## config.mk

```make
export PLATFORM = ihp-sg13g2
export DESIGN_NAME = divide_sequencer
export DESIGN_NICKNAME = d
export VERILOG_FILES = /design/src/rtl/divide_sequencer.sv
export SDC_FILE = /design/constraint.sdc
export NUM_CORES = 1
export LEC_CHECK = 0
export ABC_AREA = 1
export CAP_MARGIN = 20
export CORE_MARGIN = 18
export CORE_UTILIZATION = 55
export DETAILED_ROUTE_END_ITERATION = 10
export DONT_BUFFER_PORTS = 1
export GPL_TIMING_DRIVEN = 0
export PLACE_DENSITY = 0.77
export SYNTH_ARGS = -nofsm -noshare
export SYNTH_HDL_FRONTEND = slang
export SYNTH_SLANG_ARGS = --single-unit
```

## constraint.sdc

```tcl
create_clock -name clk -period 1.54 [get_ports clk]
set_input_delay 0 -clock clk [delete_from_list [all_inputs] [get_ports clk]]
set_output_delay 0 -clock clk [all_outputs]
set_load 0.03 [all_outputs]
```

## src/rtl/divide_sequencer.sv

```systemverilog
// Plays a table of (divide, dwell) entries onto the clock divider's divide input.
//
//  state | meaning
//  ------+-----------------------------------------------------------------
//  IDLE  | divide held at IDLE_DIV; table writable; a valid start arms the
//        | entry-0 snapshot (pend_q) and RUN begins on the following edge
//  RUN   | current entry on divide; dwell counter counts down to 1, then the
//        | next entry is loaded (or wrap / finish / stop)
module divide_sequencer #(
    parameter int unsigned DEPTH    = 8,
    parameter int unsigned DWELL_W  = 32,
    parameter logic [31:0] IDLE_DIV = 32'd0
) (
    input  logic                       clk,
    input  logic                       reset_n,
    input  logic                       wr_en,
    input  logic [$clog2(DEPTH)-1:0]   wr_addr,
    input  logic [31:0]                wr_divide,
    input  logic [DWELL_W-1:0]         wr_dwell,
    input  logic [$clog2(DEPTH):0]     seq_len,
    input  logic                       loop,
    input  logic                       start,
    input  logic                       stop,
    output logic [31:0]                divide,
    output logic                       busy,
    output logic [$clog2(DEPTH)-1:0]   step_idx,
    output logic                       done,
    output logic                       err
);

    localparam int unsigned AW = $clog2(DEPTH);
    localparam logic [AW:0] DEPTH_L = (AW+1)'(DEPTH);

    typedef enum logic {S_IDLE, S_RUN} state_t;

    state_t             state_q, state_d;
    logic               pend_q, pend_d;
    logic [AW:0]        len_q, len_d;
    logic               loop_q, loop_d;
    logic [31:0]        pdiv_q, pdiv_d;
    logic [DWELL_W-1:0] pdw_q, pdw_d;
    logic [31:0]        div_q, div_d;
    logic [AW-1:0]      idx_q, idx_d;
    logic [DWELL_W-1:0] cnt_q, cnt_d;
    logic               done_q, done_d;
    logic               err_q, err_d;

    logic [31:0]        tbl_div [DEPTH];
    logic [DWELL_W-1:0] tbl_dw  [DEPTH];

    logic [AW-1:0]      idx_inc;
    logic               is_last;
    logic               len_ok;

    // A dwell of zero still shows the entry for one cycle.
    function automatic logic [DWELL_W-1:0] dwell_min1(input logic [DWELL_W-1:0] d);
        return (d == '0) ? DWELL_W'(1) : d;
    endfunction

    assign idx_inc = idx_q + AW'(1);
    assign is_last = ({1'b0, idx_q} == (len_q - (AW+1)'(1)));
    assign len_ok  = (seq_len != '0) && (seq_len <= DEPTH_L);

    // Table storage: writes only land while idle; no reset on the array.
    always_ff @(posedge clk) begin
        if (wr_en && (state_q == S_IDLE)) begin
            tbl_div[wr_addr] <= wr_divide;
            tbl_dw[wr_addr]  <= wr_dwell;
        end
    end

    // State and datapath registers.
    always_ff @(posedge clk or negedge reset_n) begin
        if (!reset_n) begin
            state_q <= S_IDLE;
            pend_q  <= 1'b0;
            len_q   <= '0;
            loop_q  <= 1'b0;
            pdiv_q  <= '0;
            pdw_q   <= '0;
            div_q   <= IDLE_DIV;
            idx_q   <= '0;
            cnt_q   <= '0;
            done_q  <= 1'b0;
            err_q   <= 1'b0;
        end else begin
            state_q <= state_d;
            pend_q  <= pend_d;
            len_q   <= len_d;
            loop_q  <= loop_d;
            pdiv_q  <= pdiv_d;
            pdw_q   <= pdw_d;
            div_q   <= div_d;
            idx_q   <= idx_d;
            cnt_q   <= cnt_d;
            done_q  <= done_d;
            err_q   <= err_d;
        end
    end

    // Next-state and next-datapath decisions.
    always_comb begin
        state_d = state_q;
        pend_d  = 1'b0;
        len_d   = len_q;
        loop_d  = loop_q;
        pdiv_d  = pdiv_q;
        pdw_d   = pdw_q;
        div_d   = div_q;
        idx_d   = idx_q;
        cnt_d   = cnt_q;
        done_d  = 1'b0;
        err_d   = 1'b0;
        case (state_q)
            S_IDLE: begin
                div_d = IDLE_DIV;
                idx_d = '0;
                cnt_d = '0;
                if (pend_q) begin
                    // Snapshot taken at the start edge, so a same-cycle write
                    // to entry 0 does not affect this run.
                    if (!stop) begin
                        state_d = S_RUN;
                        div_d   = pdiv_q;
                        cnt_d   = pdw_q;
                    end
                end else if (start && !stop) begin
                    if (len_ok) begin
                        pend_d = 1'b1;
                        len_d  = seq_len;
                        loop_d = loop;
                        pdiv_d = tbl_div[0];
                        pdw_d  = dwell_min1(tbl_dw[0]);
                    end else begin
                        err_d = 1'b1;
                    end
                end
            end
            S_RUN: begin
                err_d = wr_en;
                if (stop) begin
                    state_d = S_IDLE;
                    div_d   = IDLE_DIV;
                    idx_d   = '0;
                    cnt_d   = '0;
                end else if (cnt_q == DWELL_W'(1)) begin
                    if (!is_last) begin
                        idx_d = idx_inc;
                        div_d = tbl_div[idx_inc];
                        cnt_d = dwell_min1(tbl_dw[idx_inc]);
                    end else if (loop_q) begin
                        idx_d = '0;
                        div_d = tbl_div[0];
                        cnt_d = dwell_min1(tbl_dw[0]);
                    end else begin
                        state_d = S_IDLE;
                        div_d   = IDLE_DIV;
                        idx_d   = '0;
                        cnt_d   = '0;
                        done_d  = 1'b1;
                    end
                end else begin
                    cnt_d = cnt_q - DWELL_W'(1);
                end
            end
            default: state_d = S_IDLE;
        endcase
    end

    // Outputs: all come straight from flops so the divider sees clean steps.
    always_comb begin
        busy     = (state_q == S_RUN);
        divide   = div_q;
        step_idx = idx_q;
        done     = done_q;
        err      = err_q;
    end

endmodule

```

## ihp-sg13g2_excerpts/config.mk

```make
# Some lines of ihp-sg13g2/config.mk
# The design's config.mk overrides what is set with ?=.
export DONT_USE_CELLS += \
sg13g2_lgcp_1 \
sg13g2_sighold \
sg13g2_slgcp_1 \
sg13g2_dfrbp_2
export CORE_MARGIN ?= 17.5
export PLACE_DENSITY ?= 0.65
export MIN_ROUTING_LAYER    ?= Metal2
export MAX_ROUTING_LAYER    ?= Metal5
```

## ihp-sg13g2_excerpts/tech.lef

```lef
# Some lines of ihp-sg13g2/lef/sg13g2_tech.lef
LAYER Metal2
  TYPE ROUTING ;
  DIRECTION VERTICAL ;
  PITCH 0.48 ;
  WIDTH 0.20 ;
END Metal2
LAYER Metal3
  TYPE ROUTING ;
  DIRECTION HORIZONTAL ;
  PITCH 0.42 ;
  WIDTH 0.20 ;
END Metal3
LAYER Metal4
  TYPE ROUTING ;
  DIRECTION VERTICAL ;
  PITCH 0.48 ;
  WIDTH 0.20 ;
END Metal4
LAYER Metal5
  TYPE ROUTING ;
  DIRECTION HORIZONTAL ;
  PITCH 0.42 ;
  WIDTH 0.20 ;
END Metal5
# Some lines of ihp-sg13g2/lef/sg13g2_stdcell.lef
SITE CoreSite
  CLASS CORE ;
  SIZE 0.48 BY 3.78 ;
END CoreSite
```

## ihp-sg13g2_excerpts/setRC.tcl

```tcl
# Some lines of ihp-sg13g2/setRC.tcl
# Resistance in kohm and capacitance in pF, per um of wire. Final timing uses extracted values instead.
set_layer_rc -layer Metal2 -resistance 2.53519E-03 -capacitance 1.69121E-04
set_layer_rc -layer Metal3 -resistance 1.54329E-03 -capacitance 1.82832E-04
set_layer_rc -layer Metal4 -resistance 6.31424E-04 -capacitance 1.66454E-04
set_layer_rc -layer Metal5 -resistance 6.84051E-04 -capacitance 8.57431E-05
set_wire_rc -signal -resistance 2.07259E-03 -capacitance 1.73072E-04
set_wire_rc -clock -resistance 2.48603E-03 -capacitance 1.44812E-04
```

## ihp-sg13g2_excerpts/cells.lib

```liberty
/* Parts of the Liberty data used for synthesis and timing (excerpt, values as in the source).
   Cells: for some kinds of gate, the type with the most total area after synthesis (run 1). It also
   covers part of the worst setup path after synthesis (run 1). Delay tables are given for some arcs
   of that path, cut to the rows and columns near its slews and loads. Of an arc's conditions, only
   those that set its delay on the path are kept. The other tables are samples, cut to their first
   index points. Everything else is left out. */
/* ihp-sg13g2/lib/sg13g2_stdcell_typ_1p20V_25C.lib */
library (sg13g2_stdcell_typ_1p20V_25C) {
  delay_model : table_lookup;
  capacitive_load_unit (1,pf);
  leakage_power_unit : "1pW";
  time_unit : "1ns";
  voltage_unit : "1V";
  input_threshold_pct_fall : 50;
  input_threshold_pct_rise : 50;
  nom_temperature : 25;
  nom_voltage : 1.2;
  output_threshold_pct_fall : 50;
  output_threshold_pct_rise : 50;
  slew_lower_threshold_pct_fall : 20;
  slew_lower_threshold_pct_rise : 20;
  slew_upper_threshold_pct_fall : 80;
  slew_upper_threshold_pct_rise : 80;
  operating_conditions (sg13g2_stdcell_typ_1p20V_25C) {
    process : 1;
    temperature : 25;
    voltage : 1.2;
  }
  lu_table_template (TIMING_DELAY_7x7ds1) {
    variable_1 : input_net_transition;
    variable_2 : total_output_net_capacitance;
  }
  power_lut_template (passive_POWER_7x1ds1) {
    variable_1 : input_transition_time;
  }
  cell (sg13g2_a21oi_1) {
    area : 9.072;
    cell_leakage_power : 114.477;
    pin (Y) {
      direction : "output";
      function : "!((A1*A2)+B1)";
    }
    pin (A1) {
      direction : "input";
      capacitance : 0.00301392;
    }
    pin (A2) {
      direction : "input";
      capacitance : 0.00304949;
    }
    pin (B1) {
      direction : "input";
      capacitance : 0.00287829;
    }
  }
  cell (sg13g2_buf_2) {
    area : 9.072;
    pin (X) {
      direction : "output";
      function : "A";
      timing () {
        related_pin : "A";
        timing_sense : positive_unate;
        timing_type : combinational;
        cell_rise (TIMING_DELAY_7x7ds1) {
          index_1 ("0.0186, 0.0966, 0.174");
          index_2 ("0.001, 0.0468");
          values ( \
            "0.0560683, 0.126202", \
            "0.0935084, 0.164723", \
            "0.117733, 0.190429" \
          );
        }
      }
    }
    pin (A) {
      direction : "input";
      capacitance : 0.00261926;
    }
  }
  cell (sg13g2_dfrbpq_1) {
    area : 48.9888;
    cell_leakage_power : 510.516;
    pin (Q) {
      direction : "output";
      function : "IQ";
    }
    pin (CLK) {
      direction : "input";
      capacitance : 0.00276968;
      internal_power () {
        rise_power (passive_POWER_7x1ds1) {
          index_1 ("0.0186, 0.0966");
          values ( \
            "0.0110468, 0.0106605" \
          );
        }
      }
    }
    pin (D) {
      direction : "input";
      capacitance : 0.00141962;
    }
    pin (RESET_B) {
      direction : "input";
      capacitance : 0.00508666;
    }
    ff (IQ,IQN) {
      clear : "RESET_B'";
      clocked_on : "CLK";
      next_state : "D";
    }
  }
  cell (sg13g2_nand2_1) {
    area : 7.2576;
    cell_leakage_power : 81.2456;
    pin (Y) {
      direction : "output";
      function : "!(A*B)";
      timing () {
        related_pin : "A";
        timing_sense : negative_unate;
        timing_type : combinational;
        cell_fall (TIMING_DELAY_7x7ds1) {
          index_1 ("0.0186, 0.0966");
          index_2 ("0.001, 0.0234");
          values ( \
            "0.0301493, 0.124142", \
            "0.0529312, 0.165599" \
          );
        }
      }
    }
    pin (A) {
      direction : "input";
      capacitance : 0.00288593;
    }
    pin (B) {
      direction : "input";
      capacitance : 0.00297812;
    }
  }
  cell (sg13g2_nor2_1) {
    area : 7.2576;
    cell_leakage_power : 82.9235;
    pin (Y) {
      direction : "output";
      function : "!(A+B)";
    }
    pin (A) {
      direction : "input";
      capacitance : 0.00304068;
    }
    pin (B) {
      direction : "input";
      capacitance : 0.00291906;
    }
  }
  cell (sg13g2_o21ai_1) {
    area : 9.072;
    cell_leakage_power : 126.64;
    pin (Y) {
      direction : "output";
      function : "!((A1+A2)*B1)";
      timing () {
        related_pin : "A2";
        timing_sense : negative_unate;
        timing_type : combinational;
        cell_fall (TIMING_DELAY_7x7ds1) {
          index_1 ("0.0186, 0.0966");
          index_2 ("0.001, 0.0234, 0.039");
          values ( \
            "0.0393224, 0.133673, 0.19786", \
            "0.0625656, 0.168741, 0.233757" \
          );
        }
      }
    }
    pin (A1) {
      direction : "input";
      capacitance : 0.00337155;
    }
    pin (A2) {
      direction : "input";
      capacitance : 0.0033406;
    }
    pin (B1) {
      direction : "input";
      capacitance : 0.00320963;
    }
  }
  cell (sg13g2_xor2_1) {
    area : 14.5152;
    pin (X) {
      direction : "output";
      function : "(A^B)";
      timing () {
        related_pin : "B";
        timing_sense : positive_unate;
        timing_type : combinational;
        when : "!A";
        cell_rise (TIMING_DELAY_7x7ds1) {
          index_1 ("0.0186, 0.0966");
          index_2 ("0.001, 0.0234, 0.039");
          values ( \
            "0.0748588, 0.203347, 0.292217", \
            "0.106176, 0.236836, 0.326459" \
          );
        }
      }
    }
    pin (A) {
      direction : "input";
      capacitance : 0.00574527;
    }
    pin (B) {
      direction : "input";
      capacitance : 0.00513561;
    }
  }
}
```

# Cells and area after synthesis (run 1), for the excerpt's cell types
# lib_cell count total_area_um2
set synth_cell_usage {}
lappend synth_cell_usage {dfrbpq_1 652 31940.7}
lappend synth_cell_usage {nand2_1 864 6270.6}
lappend synth_cell_usage {o21ai_1 469 4254.8}
lappend synth_cell_usage {a21oi_1 261 2367.8}
lappend synth_cell_usage {nor2_1 313 2271.6}
lappend synth_cell_usage {buf_2 45 408.2}
lappend synth_cell_usage {xor2_1 6 87.1}
lappend synth_cell_usage {{other types (24)} 889 7777.2}
lappend synth_cell_usage {{all cells} 3499 55378.0}

# Cell delays on the worst setup path before layout (run 1)
# Ideal clock, no wire load.
dict set report synth_launch {
  kind {reg2reg}
  launch_clock_arrival_ns 0.0000
}
# lib_cell arc edges input_transition_ns output_load_pF arc_delay_ns
set synth_path_arcs {}
lappend synth_path_arcs {dfrbpq_1 {CLK -> Q} {rise -> rise} 0.0000 0.0339 0.2415}
lappend synth_path_arcs {buf_4 {A -> X} {rise -> rise} 0.1450 0.0157 0.1435}
lappend synth_path_arcs {buf_4 {A -> X} {rise -> rise} 0.0387 0.0286 0.1043}
lappend synth_path_arcs {buf_4 {A -> X} {rise -> rise} 0.0460 0.0324 0.1113}
lappend synth_path_arcs {xor2_1 {B -> X} {rise -> rise} 0.0498 0.0068 0.1207}
lappend synth_path_arcs {o21ai_1 {A1 -> Y} {rise -> fall} 0.0859 0.0031 0.0790}
lappend synth_path_arcs {nor2_1 {A -> Y} {fall -> rise} 0.0451 0.0027 0.0599}
lappend synth_path_arcs {buf_2 {A -> X} {rise -> rise} 0.0460 0.0213 0.1004}
lappend synth_path_arcs {nand2_1 {A -> Y} {rise -> fall} 0.0552 0.0026 0.0481}
lappend synth_path_arcs {buf_2 {A -> X} {fall -> fall} 0.0344 0.0111 0.0820}
lappend synth_path_arcs {inv_1 {A -> Y} {fall -> rise} 0.0308 0.0140 0.0631}
lappend synth_path_arcs {buf_2 {A -> X} {rise -> rise} 0.0658 0.0308 0.1248}
lappend synth_path_arcs {a22oi_1 {B2 -> Y} {rise -> fall} 0.0739 0.0032 0.0626}
lappend synth_path_arcs {o21ai_1 {A2 -> Y} {fall -> rise} 0.0639 0.0035 0.0938}
lappend synth_path_arcs {o21ai_1 {A2 -> Y} {rise -> fall} 0.0777 0.0031 0.0667}
lappend synth_path_arcs {o21ai_1 {B1 -> Y} {fall -> rise} 0.0520 0.0014 0.0380}
dict set report synth_path_end {
  arrival_time_ns 1.5396
  required_ns 1.4099
  slack_ns -0.1297
}

==> summary.txt, run 1 <==
Routing
  • Initial DRC Count: between 3,000 and 4,000
  • Wirelength, routed: 180 mm
  • Remaining DRCs: 0
  • Routed wl Metal4: roughly 29 mm
  • WL Metal2: roughly 74 mm
  • Via count: 31,400
  • Drt via density: 6.92
  • Post-route ant nets: 0
  • Routed len/inst: approximately 40 um
  • DR pass1 iterations: 6
  • Metal3 WL: ~76 mm
  • Top Metal Used: Metal5

Placement
  • Final HPWL DP: ~130 mm
  • Final Wtd Congestion: 0.507
  • # port buffers: 0
  • Placed Area: between 60,000 and 70,000 um^2
  • Pre-CTS setup slack: -1.48 ns

Power and ir drop
  • Peak supply drop: 23.8 mV
  • P_sw: between 10,000 and 15,000 uW
  • Internal power: around 41,000 uW
  • Pwr Density: between 600 and 700 nW/um^2
  • Net Sw Frac: about a fifth
  • Clk pwr share: a little under a third
  • Sequential power share: between 50% and 60%
  • Total Power: slightly above 50,000 uW
  • Leakage power: around 2.3 uW
  • Comb power frac: about an eighth

Setup path
  • Crit path buffers/inverters: 7
  • Most Frequent Cell on Critical Path: nand2_2
  • WP data required: around 1.8 ns
  • Slowest CP cell: dfrbpq_2
  • Crit Path Category: register to register
  • Delay of the slowest critical-path stage: between 0.2 and 0.3 ns
  • R2r worst-path depth: 23
  • Cell Chain, Critical Path: buf_8 > nand2_2 > buf_8 > xnor2_1 > buf_2 > buf_8 > buf_16 > buf_16 > buf_16 > nand2_2 > nand2_2 > nand2_2 > nor2_2 > nand2_2 > nor2_2 > nand2_2 > nand2_2 > nand2_2 > nand2_2 > nand2_2 > nand2_2 > nand2_1 > nand2_1
  • Crit end category: register
  • Crit. path cell count: 23
  • Family with the most delay on the worst path: simple AND/OR/NAND/NOR gates
  • Worst setup SP type: register
  • Crit path arrival time: 2.32 ns
  • Reg2reg setup slack: -0.55 ns
  • Worst Path Max Fanout: 8

Timing
  • Slew margin rel.: between 80 and 90%
  • Hold Vio Cnt, Final: 0
  • Tmin final: 2.09 ns
  • Setup TNS: -29.70 ns
  • Final setup fails: 69
  • Final worst slack: -0.547 ns
  • RSZ-0062 raised after global routing: yes
  • Period utilisation layout: 135%
  • FMAX: roughly 480 MHz
  • Max-fanout violation count: 1
  • Worst Clk Skew: between 0.015 and 0.02 ns
  • Max Slew Vio Count: 0
  • Worst-margin pin slew: 0.440 ns

Global routing
  • Gr ovfl total: 0
  • Initial antenna violation count: 1
  • Largest net degree at the start of global routing: between 50 and 60
  • GR Util All Layers: 17.7%
  • Global-route wire length before repair: between 200 and 250 mm
  • Vias in the first global route: around 29,000

Layout
  • Share of post-route cells with drive strength above 1: around 15%
  • Diode count: 0
  • Fillers: 3,951
  • Area delta synth->final: 32.1%
  • NumNets Final: 4,598
  • Final instance area: about 73,000 um^2

Floorplanning
  • Core Region: slightly below 100,000 um^2
  • Tap cells: 0
  • Die Ht: about 350 um
  • Die area: approximately 120,000 um^2
  • Rows: 83
  • IO Count: around 120
  • DIE WIDTH: roughly 350 um
  • Initial Util: between 50% and 60%

Clocking
  • Worst skew pair latency: 0.35 ns
  • TritonCTS clock tree: done
  • Reg clk slew, reported paths: 0.03 ns
  • CTS buffer count: between 90 and 100
  • H-tree levels: 4
  • CTS max path bufs: 3
  • Clk root buf: buf_16
  • CTS Sinks: 652

Synthesis
  • Top_reg_cell synth: dfrbpq_1
  • Post-synth cell types: 31
  • Cells after Synth: about 3,500
  • Synth Register Bits: ~650
  • Cell Area, Synth: approximately 55,000 um^2
  • Yosys warnings: 1
  • Register area share after synthesis: around 58%
  • Syn Area/Cell: 15.8 um^2

Outcome
  • Failing checks: fanout limit, setup timing
  • Outcome: finished with violations

Run
  • Max-cap violations: 0

Hold path
  • Worst Hold Class: input port to register
  • Hold depth: 6
[cells in the mapped netlist, drive strengths merged (11+ instances only)]
cell,instances,area (um^2)
nand2,871,6350
dfrbpq,652,31900
o21ai,469,4250
nor2,320,2350
buf,279,2230
a21oi,261,2370
inv,219,1210
a22oi,173,1880
nand3,108,980
mux2,25,454
nand4,22,240
a21o,13,165
nor2b,13,118
nor3,13,125
xnor2,12,174
nor4,11,120
[cell usage in the layout, fill, tap and decap left out, drive strengths merged, types with 13 or more instances in the layout]
cell type,instances
mux2,25
a22oi,173
dlygate4sd3,85
a21o,13
nand3,108
buf,717
nor2,320
o21ai,469
nand2,871
tiehi,512
inv,220
nand4,22
nor3,13
nor2b,13
dfrbpq,652
a21oi,261
[path summary, 6_finish.rpt]
kind                                              start                      end
worst min-delay path                         wr_addr[1]   tbl_dw[6][2]$_DFFE_PP_
min in group asynchronous                       reset_n   pdiv_q[30]$_DFFE_PN0P_
worst max-delay path            step_idx[1]$_DFFE_PN0P_       cnt_q[0]$_DFF_PN0_
worst max register to register  step_idx[1]$_DFFE_PN0P_       cnt_q[0]$_DFF_PN0_
max in group asynchronous                       reset_n   divide[11]$_DFFE_PN0P_
worst min register to register  tbl_dw[1][11]$_DFFE_PP_  tbl_dw[1][11]$_DFFE_PP_
[worst reg2reg max path, delay by kind of cell (launching register included)]
family	cells	stage delay [ns]
xor+xnor	1	0.09
buf+inv	7	0.69
flops	1	0.27
simple gates	15	0.92
[cell type report]
cell class	instances	area, um^2	share of cell area, %
Timing Repair Buffer	412	6950	9.50
Inverter	219	1280	1.75
Buffer	279	3600	4.92
Multi-Input combinational cell	2346	20500	28.1
Clock inverter	1	10.9	0.0149
Sequential cell	652	31900	43.7
Clock buffer	113	5130	7.01
Tie cell	512	3720	5.08
[metrics by stage]
stage	hold slack (ns)	utilization [%]	cells
4_1_cts	0.0118	72.2	4493
3_3_place_gp	0.104	59.6	4010
2_1_floorplan	0.0970	-	4010
6_report	0.109	73.6	4534
3_5_place_dp	0.109	61.3	4241
5_1_grt	0.0108	73.6	4534
[per-layer routing]
layer   up-vias  track usage, %
Metal1    13700               -
Metal2    14600            40.7
Metal3     2877            27.1
Metal4      215            4.75
Metal5        -           0.268
[registers in the layout, indices dropped and copies added, names as in the netlist]
register / flops
pdiv_q: 32
step_idx: 3
done: 1
loop_q: 1
cnt_q: 32
pdw_q: 32
len_q: 4
err: 1
tbl_div: 256
pend_q: 1
divide: 32
busy: 1
tbl_dw: 256
[power by group through the flow]
stage | Sequential (uW) | Clock (uW) | Combinational, uW
after detailed placement | 28900 | 0 | 4670
after floorplan | 28500 | 0 | 3430
after CTS | 28800 | 15900 | 5380
final | 28900 | 16100 | 5960
after global placement | 28800 | 0 | 4360
after global routing | 29100 | 16500 | 6430
[logic make-up (layout without fill, tap and decap cells)]
kind of cell / count (synthesis) / in the layout / share of synthesized area (%)
xor+xnor: 18 / 18 / 0.472
buf+inv: 500 / 1024 / 6.26
compound gates: 923 / 923 / 15.8
simple gates: 1380 / 1380 / 18.9
mux: 25 / 25 / 0.819
flops: 652 / 652 / 57.7
other cells: 1 / 512 / 0.0131
[repair_timing]
| action | 4_1_cts | 5_1_grt |
|---|---|---|
| pin swaps | 88 | 69 |
| gates resized for setup | 705 | 227 |
| setup endpoints to repair | 596 | 528 |
| setup buffers | 59 | 22 |
| gates cloned | 0 | 0 |
| hold buffers | 83 | 2 |
| hold endpoints to repair | 575 | 4 |
(Power assumes the default switching activity.)
==> inputs of run 2 (changes only) <==
--- a/config.mk
+++ b/config.mk
@@ -7,12 +7,14 @@
 export LEC_CHECK = 0
 export ABC_AREA = 1
 export CAP_MARGIN = 20
+export CELL_PAD_IN_SITES_DETAIL_PLACEMENT = 1
+export CELL_PAD_IN_SITES_GLOBAL_PLACEMENT = 1
 export CORE_MARGIN = 18
-export CORE_UTILIZATION = 55
+export CORE_UTILIZATION = 45
 export DETAILED_ROUTE_END_ITERATION = 10
 export DONT_BUFFER_PORTS = 1
 export GPL_TIMING_DRIVEN = 0
-export PLACE_DENSITY = 0.77
+export PLACE_DENSITY_LB_ADDON = 0.1
 export SYNTH_ARGS = -nofsm -noshare
 export SYNTH_HDL_FRONTEND = slang
 export SYNTH_SLANG_ARGS = --single-unit
==> run 2 against run 1 <==
Against the previous run:
- the run still ends with fanout limit, setup timing unresolved
- combinational power is essentially flat
- maximum frequency rose by 0.95%
- total power up 0.19%
- die area up 20%
- sequential share of layout area is 0.35 points higher
- setup slack gained 0.020 ns
- critical path depth shrank 1
- clock skew fell by 0.0083 ns
- first-iteration DRC count is 30% lower
- critical path type unchanged
- largest power group unchanged
==> summary.txt, run 2 (synthesis gave the netlist of run 1 again) <==
Timing
  • Hold Worst Slack: about 0.11 ns
  • Tmin final: roughly 2.1 ns
  • Hold Vio Cnt, Final: 0
  • RSZ-0062 raised after global routing: yes
  • Max Slew Vio Count: 0
  • Slew margin rel.: a little under nine tenths
  • Worst-margin pin slew: 0.365 ns
  • Worst Clk Skew: around 0.010 ns
  • Period utilisation layout: 134%
  • Final worst slack: -0.527 ns
  • Final setup fails: a little under 70
  • Max-fanout violation count: 1
  • FMAX: 484 MHz

Hold path
  • Hold depth: 6
  • Worst Hold Class: input port to register
  • WHS Endpoint: tbl_dw[7][2]$_DFFE_PP_
  • HP Start: wr_en

Power and ir drop
  • P_sw: ~10,000 uW
  • Pwr Density: about 700 nW/um^2
  • Net Sw Frac: 20.5%
  • Peak supply drop: approximately 20 mV
  • Internal power: between 40,000 and 50,000 uW
  • Sequential power share: roughly 56%
  • Comb power frac: 11.7%
  • Clk pwr share: between 30% and 40%
  • Leakage power: around 3.2 uW

Floorplanning
  • Die Ht: slightly below 400 um
  • Core Region: 122,000 um^2
  • Rows: 92
  • Tap cells: 0
  • Initial Util: approximately 45%
  • DIE WIDTH: ~390 um
  • Die area: 150,000 um^2
  • IO Count: 115

Global routing
  • Vias in the first global route: 28,900
  • Largest net degree at the start of global routing: 30
  • GR Util All Layers: between 10% and 20%
  • Gr ovfl total: 0
  • Global-route wire length before repair: 263 mm
  • Initial antenna violation count: 0

Routing
  • WL Metal2: between 90 and 100 mm
  • Remaining DRCs: 0
  • Initial DRC Count: 2,548
  • Post-route ant nets: 0
  • Wirelength, routed: slightly below 200 mm
  • Routed len/inst: 42.4 um
  • Metal3 WL: slightly above 80 mm
  • Via count: between 20,000 and 30,000
  • Drt via density: roughly 6.5
  • DR pass1 iterations: 5
  • Routed wl Metal4: roughly 16 mm

Placement
  • Final Wtd Congestion: 0.477
  • Pre-CTS setup slack: -1.61 ns
  • Placed Area: around 61,000 um^2
  • # port buffers: 0
  • Final HPWL DP: 143 mm

Clocking
  • Worst skew pair latency: about 0.35 ns
  • CTS max path bufs: 3
  • TritonCTS clock tree: done
  • CTS Sinks: ~650
  • Clk root buf: buf_16
  • Reg clk slew, reported paths: 0.03 ns
  • CTS buffer count: just under 100
  • H-tree levels: 4

Setup path
  • Crit end category: register
  • Crit path arrival time: ~2.3 ns
  • Reg2reg setup slack: -0.53 ns
  • Worst Path Max Fanout: 8
  • Worst reg2reg endpoint: cnt_q[0]$_DFF_PN0_
  • Worst setup SP type: register
  • Crit Path Category: register to register
  • Worst R2R Start: step_idx[0]$_DFFE_PN0P_
  • WP data required: 1.77 ns
  • R2r worst-path depth: 22

Outcome
  • Outcome: finished with violations
  • Failing checks: fanout limit, setup timing

Layout
  • Share of post-route cells with drive strength above 1: roughly 14%
  • Multi-input combinational cell area: about 20,000 um^2
  • Commonest non-fill, non-tap cell in the layout: nand2_1
  • Sequential cell area: about 32,000 um^2
  • NumNets Final: between 4,000 and 5,000
  • Top Registers: tbl_div x256, tbl_dw x256
  • Area delta synth->final: 31.1%
  • Final instance area: approximately 73,000 um^2
  • Fillers: around 7,800
  • Commonest non-fill, non-tap cells in the layout: 803 x nand2_1, 646 x dfrbpq_1, 512 x tiehi

Run
  • Max-cap violations: 0
[run 2: cell count changes in the layout (fill, tap and decap cells not counted), moves of 10 or more]
cell     before  now
buf_1       209  235
buf_4       111   97
buf_8       141  120
nand2_1     793  803
buf_2       105  115
nand2_2      78   68
[run 2: worst max path at each step]
stage                                  from                endpoint  slack [ns]  depth (start not counted)
global route        step_idx[1]$_DFFE_PN0P_  divide[18]$_DFFE_PN0P_       -0.58                         18
CTS                 step_idx[1]$_DFFE_PN0P_  divide[18]$_DFFE_PN0P_       -0.46                         18
floorplan           step_idx[1]$_DFFE_PN0P_     cnt_q[18]$_DFF_PN0_      -0.006                         16
detailed placement  step_idx[1]$_DFFE_PN0P_  divide[18]$_DFFE_PN0P_       -1.61                         15
finish              step_idx[0]$_DFFE_PN0P_      cnt_q[0]$_DFF_PN0_       -0.53                         22
global placement    step_idx[1]$_DFFE_PN0P_  divide[18]$_DFFE_PN0P_       -0.87                         12
[run 2: cell type report]
class / instances / area share, %
Antenna cell: 5 / 0.0375
Buffer: 278 / 4.60
Clock buffer: 113 / 7.06
Clock inverter: 1 / 0.0150
Inverter: 219 / 1.75
Multi-Input combinational cell: 2346 / 28.2
Sequential cell: 652 / 44.0
Tie cell: 512 / 5.12
Timing Repair Buffer: 410 / 9.22
[run 2: layer usage]
| metal | up-vias | part of all wire (%) | global-route usage [%] |
|---|---|---|---|
| Metal3 | 1381 | 42 | 24.8 |
| Metal5 | - | 0.25 | 0.0615 |
| Metal4 | 45 | 8.4 | 1.92 |
| Metal2 | 14600 | 49 | 39.9 |
| Metal1 | 13700 | - | - |
[run 2: through the flow]
step / TNS [ns] / util [%] / power, uW / std cells
floorplan: -0.0417 / - / 31900 / 4010
global placement: -164.56 / 48.6 / 33400 / 4010
detailed placement: -315.92 / 50.0 / 33800 / 4241
CTS: -23.47 / 58.6 / 50500 / 4489
global route: -33.02 / 59.6 / 52400 / 4531
finish: -25.45 / 59.6 / 51000 / 4536
[run 2: power groups by stage]
stage / clock, uW / sequential (uW) / combinational (uW)
after floorplan: 0 / 28500 / 3430
after global placement: 0 / 28800 / 4540
after detailed placement: 0 / 28900 / 4840
after CTS: 16100 / 28800 / 5630
after global routing: 16700 / 29100 / 6580
final: 16200 / 28800 / 5990
[run 2: repair_timing]
| item | CTS | global route |
|---|---|---|
| resized for setup | 667 | 159 |
| setup buffers | 56 | 24 |
| pin swaps | 78 | 62 |
| hold buffers | 81 | 1 |
| endpoints found under the setup margin | 633 | 498 |
| endpoints found under the hold margin | 549 | 1 |
[run 2: critical path: stages, from the launching register on]
cell and delay (ns):
dfrbpq_2 0.26, buf_8 0.12, nand2_2 0.06, buf_8 0.08
xnor2_1 0.09, buf_2 0.12, inv_4 0.08, buf_8 0.11
buf_8 0.09, nand2_1 0.09, nand2_2 0.12, nand2_2 0.07
nor2_2 0.06, nand2_2 0.06, nor2_2 0.11, nand2_2 0.08
nand2_2 0.04, nand2_2 0.06, nand2_2 0.05, nand2_2 0.06
nand2_1 0.04, nand2_1 0.05, nand2_1 0.04
==> inputs of run 3 (changes only) <==
==> constraint.sdc (replaced) <==
create_clock -name clk -period 1.54 [get_ports clk]
set_input_delay 0.077 -clock clk [delete_from_list [all_inputs] [get_ports clk]]
set_output_delay 0.077 -clock clk [all_outputs]
set_load 0.03 [all_outputs]
==> run 3 against run 2 <==
Against the previous run:
- the run ends with hold timing, fanout limit, setup timing unresolved
- combinational power fell by 2%
- sequential cell count did not move
- clock skew fell by 0.00070 ns
- critical path depth rose by 1
- utilization fell by 0.29 points
- maximum frequency rose by 0.17%
- critical path type unchanged
- highest routed layer unchanged
==> summary.txt, run 3 (synthesis gave the netlist of run 1 again) <==
Outcome
  • Outcome: finished with violations
  • Failing checks: hold timing, fanout limit, setup timing

Timing
  • Max Slew Vio Count: 0
  • Final setup fails: 69
  • FMAX: 485 MHz
  • Period utilisation layout: 134%
  • Hold Vio Cnt, Final: 71
  • Max-fanout violation count: 1
  • Slew margin rel.: a little over four fifths
  • RSZ-0062 raised after global routing: yes
  • Worst Clk Skew: between 0.009 and 0.01 ns
  • Final worst slack: -0.524 ns
  • Hold Worst Slack: -0.116 ns
  • Setup TNS: -26.38 ns
  • Worst-margin pin slew: ~0.39 ns
  • Tmin final: 2.06 ns

Run
  • Max-cap violations: 0

Floorplanning
  • Rows: slightly above 90
  • IO Count: approximately 120
  • Initial Util: around 45%
  • DIE WIDTH: 387 um
  • Die Ht: slightly below 400 um
  • Die area: approximately 150,000 um^2
  • Core Region: 122,000 um^2
  • Tap cells: 0

Global routing
  • Gr ovfl total: 0
  • Vias in the first global route: 28,800
  • GR Util All Layers: between 10% and 20%
  • Global-route wire length before repair: roughly 260 mm
  • Largest net degree at the start of global routing: about 120
  • Initial antenna violation count: 0

Layout
  • Diode count: 0
  • Sequential cell area: 32,000 um^2
  • Area delta synth->final: 30.4%
  • NumNets Final: 4,570
  • Multi-input combinational cell area: 20,500 um^2
  • Commonest non-fill, non-tap cells in the layout: 802 x nand2_1, 646 x dfrbpq_1, 512 x tiehi
  • Top Registers: tbl_div x256, tbl_dw x256
  • Fillers: 7,779
  • Finished Layout Cells: between 4,000 and 5,000
  • Commonest non-fill, non-tap cell in the layout: nand2_1
  • Share of post-route cells with drive strength above 1: about 14%

Power and ir drop
  • Peak supply drop: ~20 mV
  • Pwr Density: between 700 and 800 nW/um^2
  • Leakage power: about 3.2 uW

Setup path
  • Worst Path Max Fanout: 8
  • Worst reg2reg endpoint: cnt_q[0]$_DFF_PN0_
  • Reg2reg setup slack: -0.52 ns
  • Worst R2R Start: step_idx[1]$_DFFE_PN0P_
  • R2r worst-path depth: 23
  • Worst setup SP type: register
  • Crit end category: register
  • Crit Path Category: register to register
  • WP data required: 1.77 ns
  • Crit path arrival time: around 2.3 ns

Clocking
  • H-tree levels: 4
  • CTS buffer count: between 90 and 100
  • Worst skew pair latency: 0.35 ns
  • TritonCTS clock tree: done
  • Clk root buf: buf_16
  • CTS max path bufs: 3
  • Reg clk slew, reported paths: 0.03 ns
  • CTS Sinks: around 650

Routing
  • Routed len/inst: between 40 and 50 um
  • Wirelength, routed: between 150 and 200 mm
  • Drt via density: ~6.6
  • Remaining DRCs: 0
  • Via count: 29,600
  • DR pass1 iterations: 5
  • Post-route ant nets: 0
  • Initial DRC Count: between 2,000 and 2,500

Placement
  • # port buffers: 0
  • Pre-CTS setup slack: -1.61 ns
  • Final HPWL DP: ~140 mm
  • Final Wtd Congestion: 0.477
  • Cells after DPL: about 4,200

Hold path
  • Worst Hold Class: input port to async pin
run 3: how the worst max path moves through the flow:
stage | to | from | depth (start not counted)
6_report | cnt_q[0]$_DFF_PN0_ | step_idx[1]$_DFFE_PN0P_ | 23
5_1_grt | cnt_q[0]$_DFF_PN0_ | step_idx[1]$_DFFE_PN0P_ | 22
4_1_cts | divide[18]$_DFFE_PN0P_ | step_idx[1]$_DFFE_PN0P_ | 18
3_5_place_dp | divide[18]$_DFFE_PN0P_ | step_idx[1]$_DFFE_PN0P_ | 15
3_3_place_gp | divide[18]$_DFFE_PN0P_ | step_idx[1]$_DFFE_PN0P_ | 12
2_1_floorplan | cnt_q[18]$_DFF_PN0_ | step_idx[1]$_DFFE_PN0P_ | 16
run 3: metrics by stage:
step           area [um^2]  total power, uW  utilization [%]  hold WS [ns]
6_report             72200            50900             59.3        -0.116
4_1_cts              71300            50400             58.5        0.0123
5_1_grt              72200            52300             59.3        0.0248
3_5_place_dp         60900            33800             50.0         0.187
3_3_place_gp         59200            33400             48.6         0.180
2_1_floorplan        59200            31900                -         0.174
run 3: worst max-delay path, cell delays in order, from the launching register on:
cell	delay, ns
dfrbpq_2	0.25
buf_8	0.12
inv_4	0.07
nor2_1	0.05
buf_2	0.10
buf_4	0.11
buf_4	0.13
nand2_1	0.05
nand2_1	0.07
nor2_2	0.10
nand2_1	0.08
nand2_2	0.07
nand2_1	0.08
nor2_2	0.08
nand2_2	0.07
nor2_2	0.11
nand2_2	0.09
nand2_2	0.04
nand2_2	0.05
nand2_2	0.04
nand2_2	0.07
nand2_2	0.04
nand2_2	0.04
nand2_1	0.03
run 3: cell type report:
class,count,area share [%]
Buffer,278,4.61
Tie cell,512,5.14
Inverter,219,1.75
Sequential cell,652,44.2
Timing Repair Buffer,385,8.83
Multi-Input combinational cell,2346,28.3
Clock buffer,113,7.10
Clock inverter,1,0.0151
run 3: what timing repair did:
action	4_1_cts	5_1_grt
resized for setup	667	145
hold buffers	73	0
setup buffers	56	24
setup endpoints to repair	633	486
pin swaps	78	58
hold endpoints to repair	509	0
run 3: power breakdown:
part           internal, uW  total (uW)  switching [uW]
registers             27500       28800            1380
logic                  2440        5890            3460
clock network         10600       16200            5540
run 3: metal layers:
layer | wire [um] | global-route usage, % | vias to the layer above
Metal1 | - | - | 13600
Metal2 | 95300 | 39.8 | 14700
Metal3 | 79400 | 24.4 | 1255
Metal4 | 15000 | 1.93 | 43
Metal5 | 470 | 0.100 | -
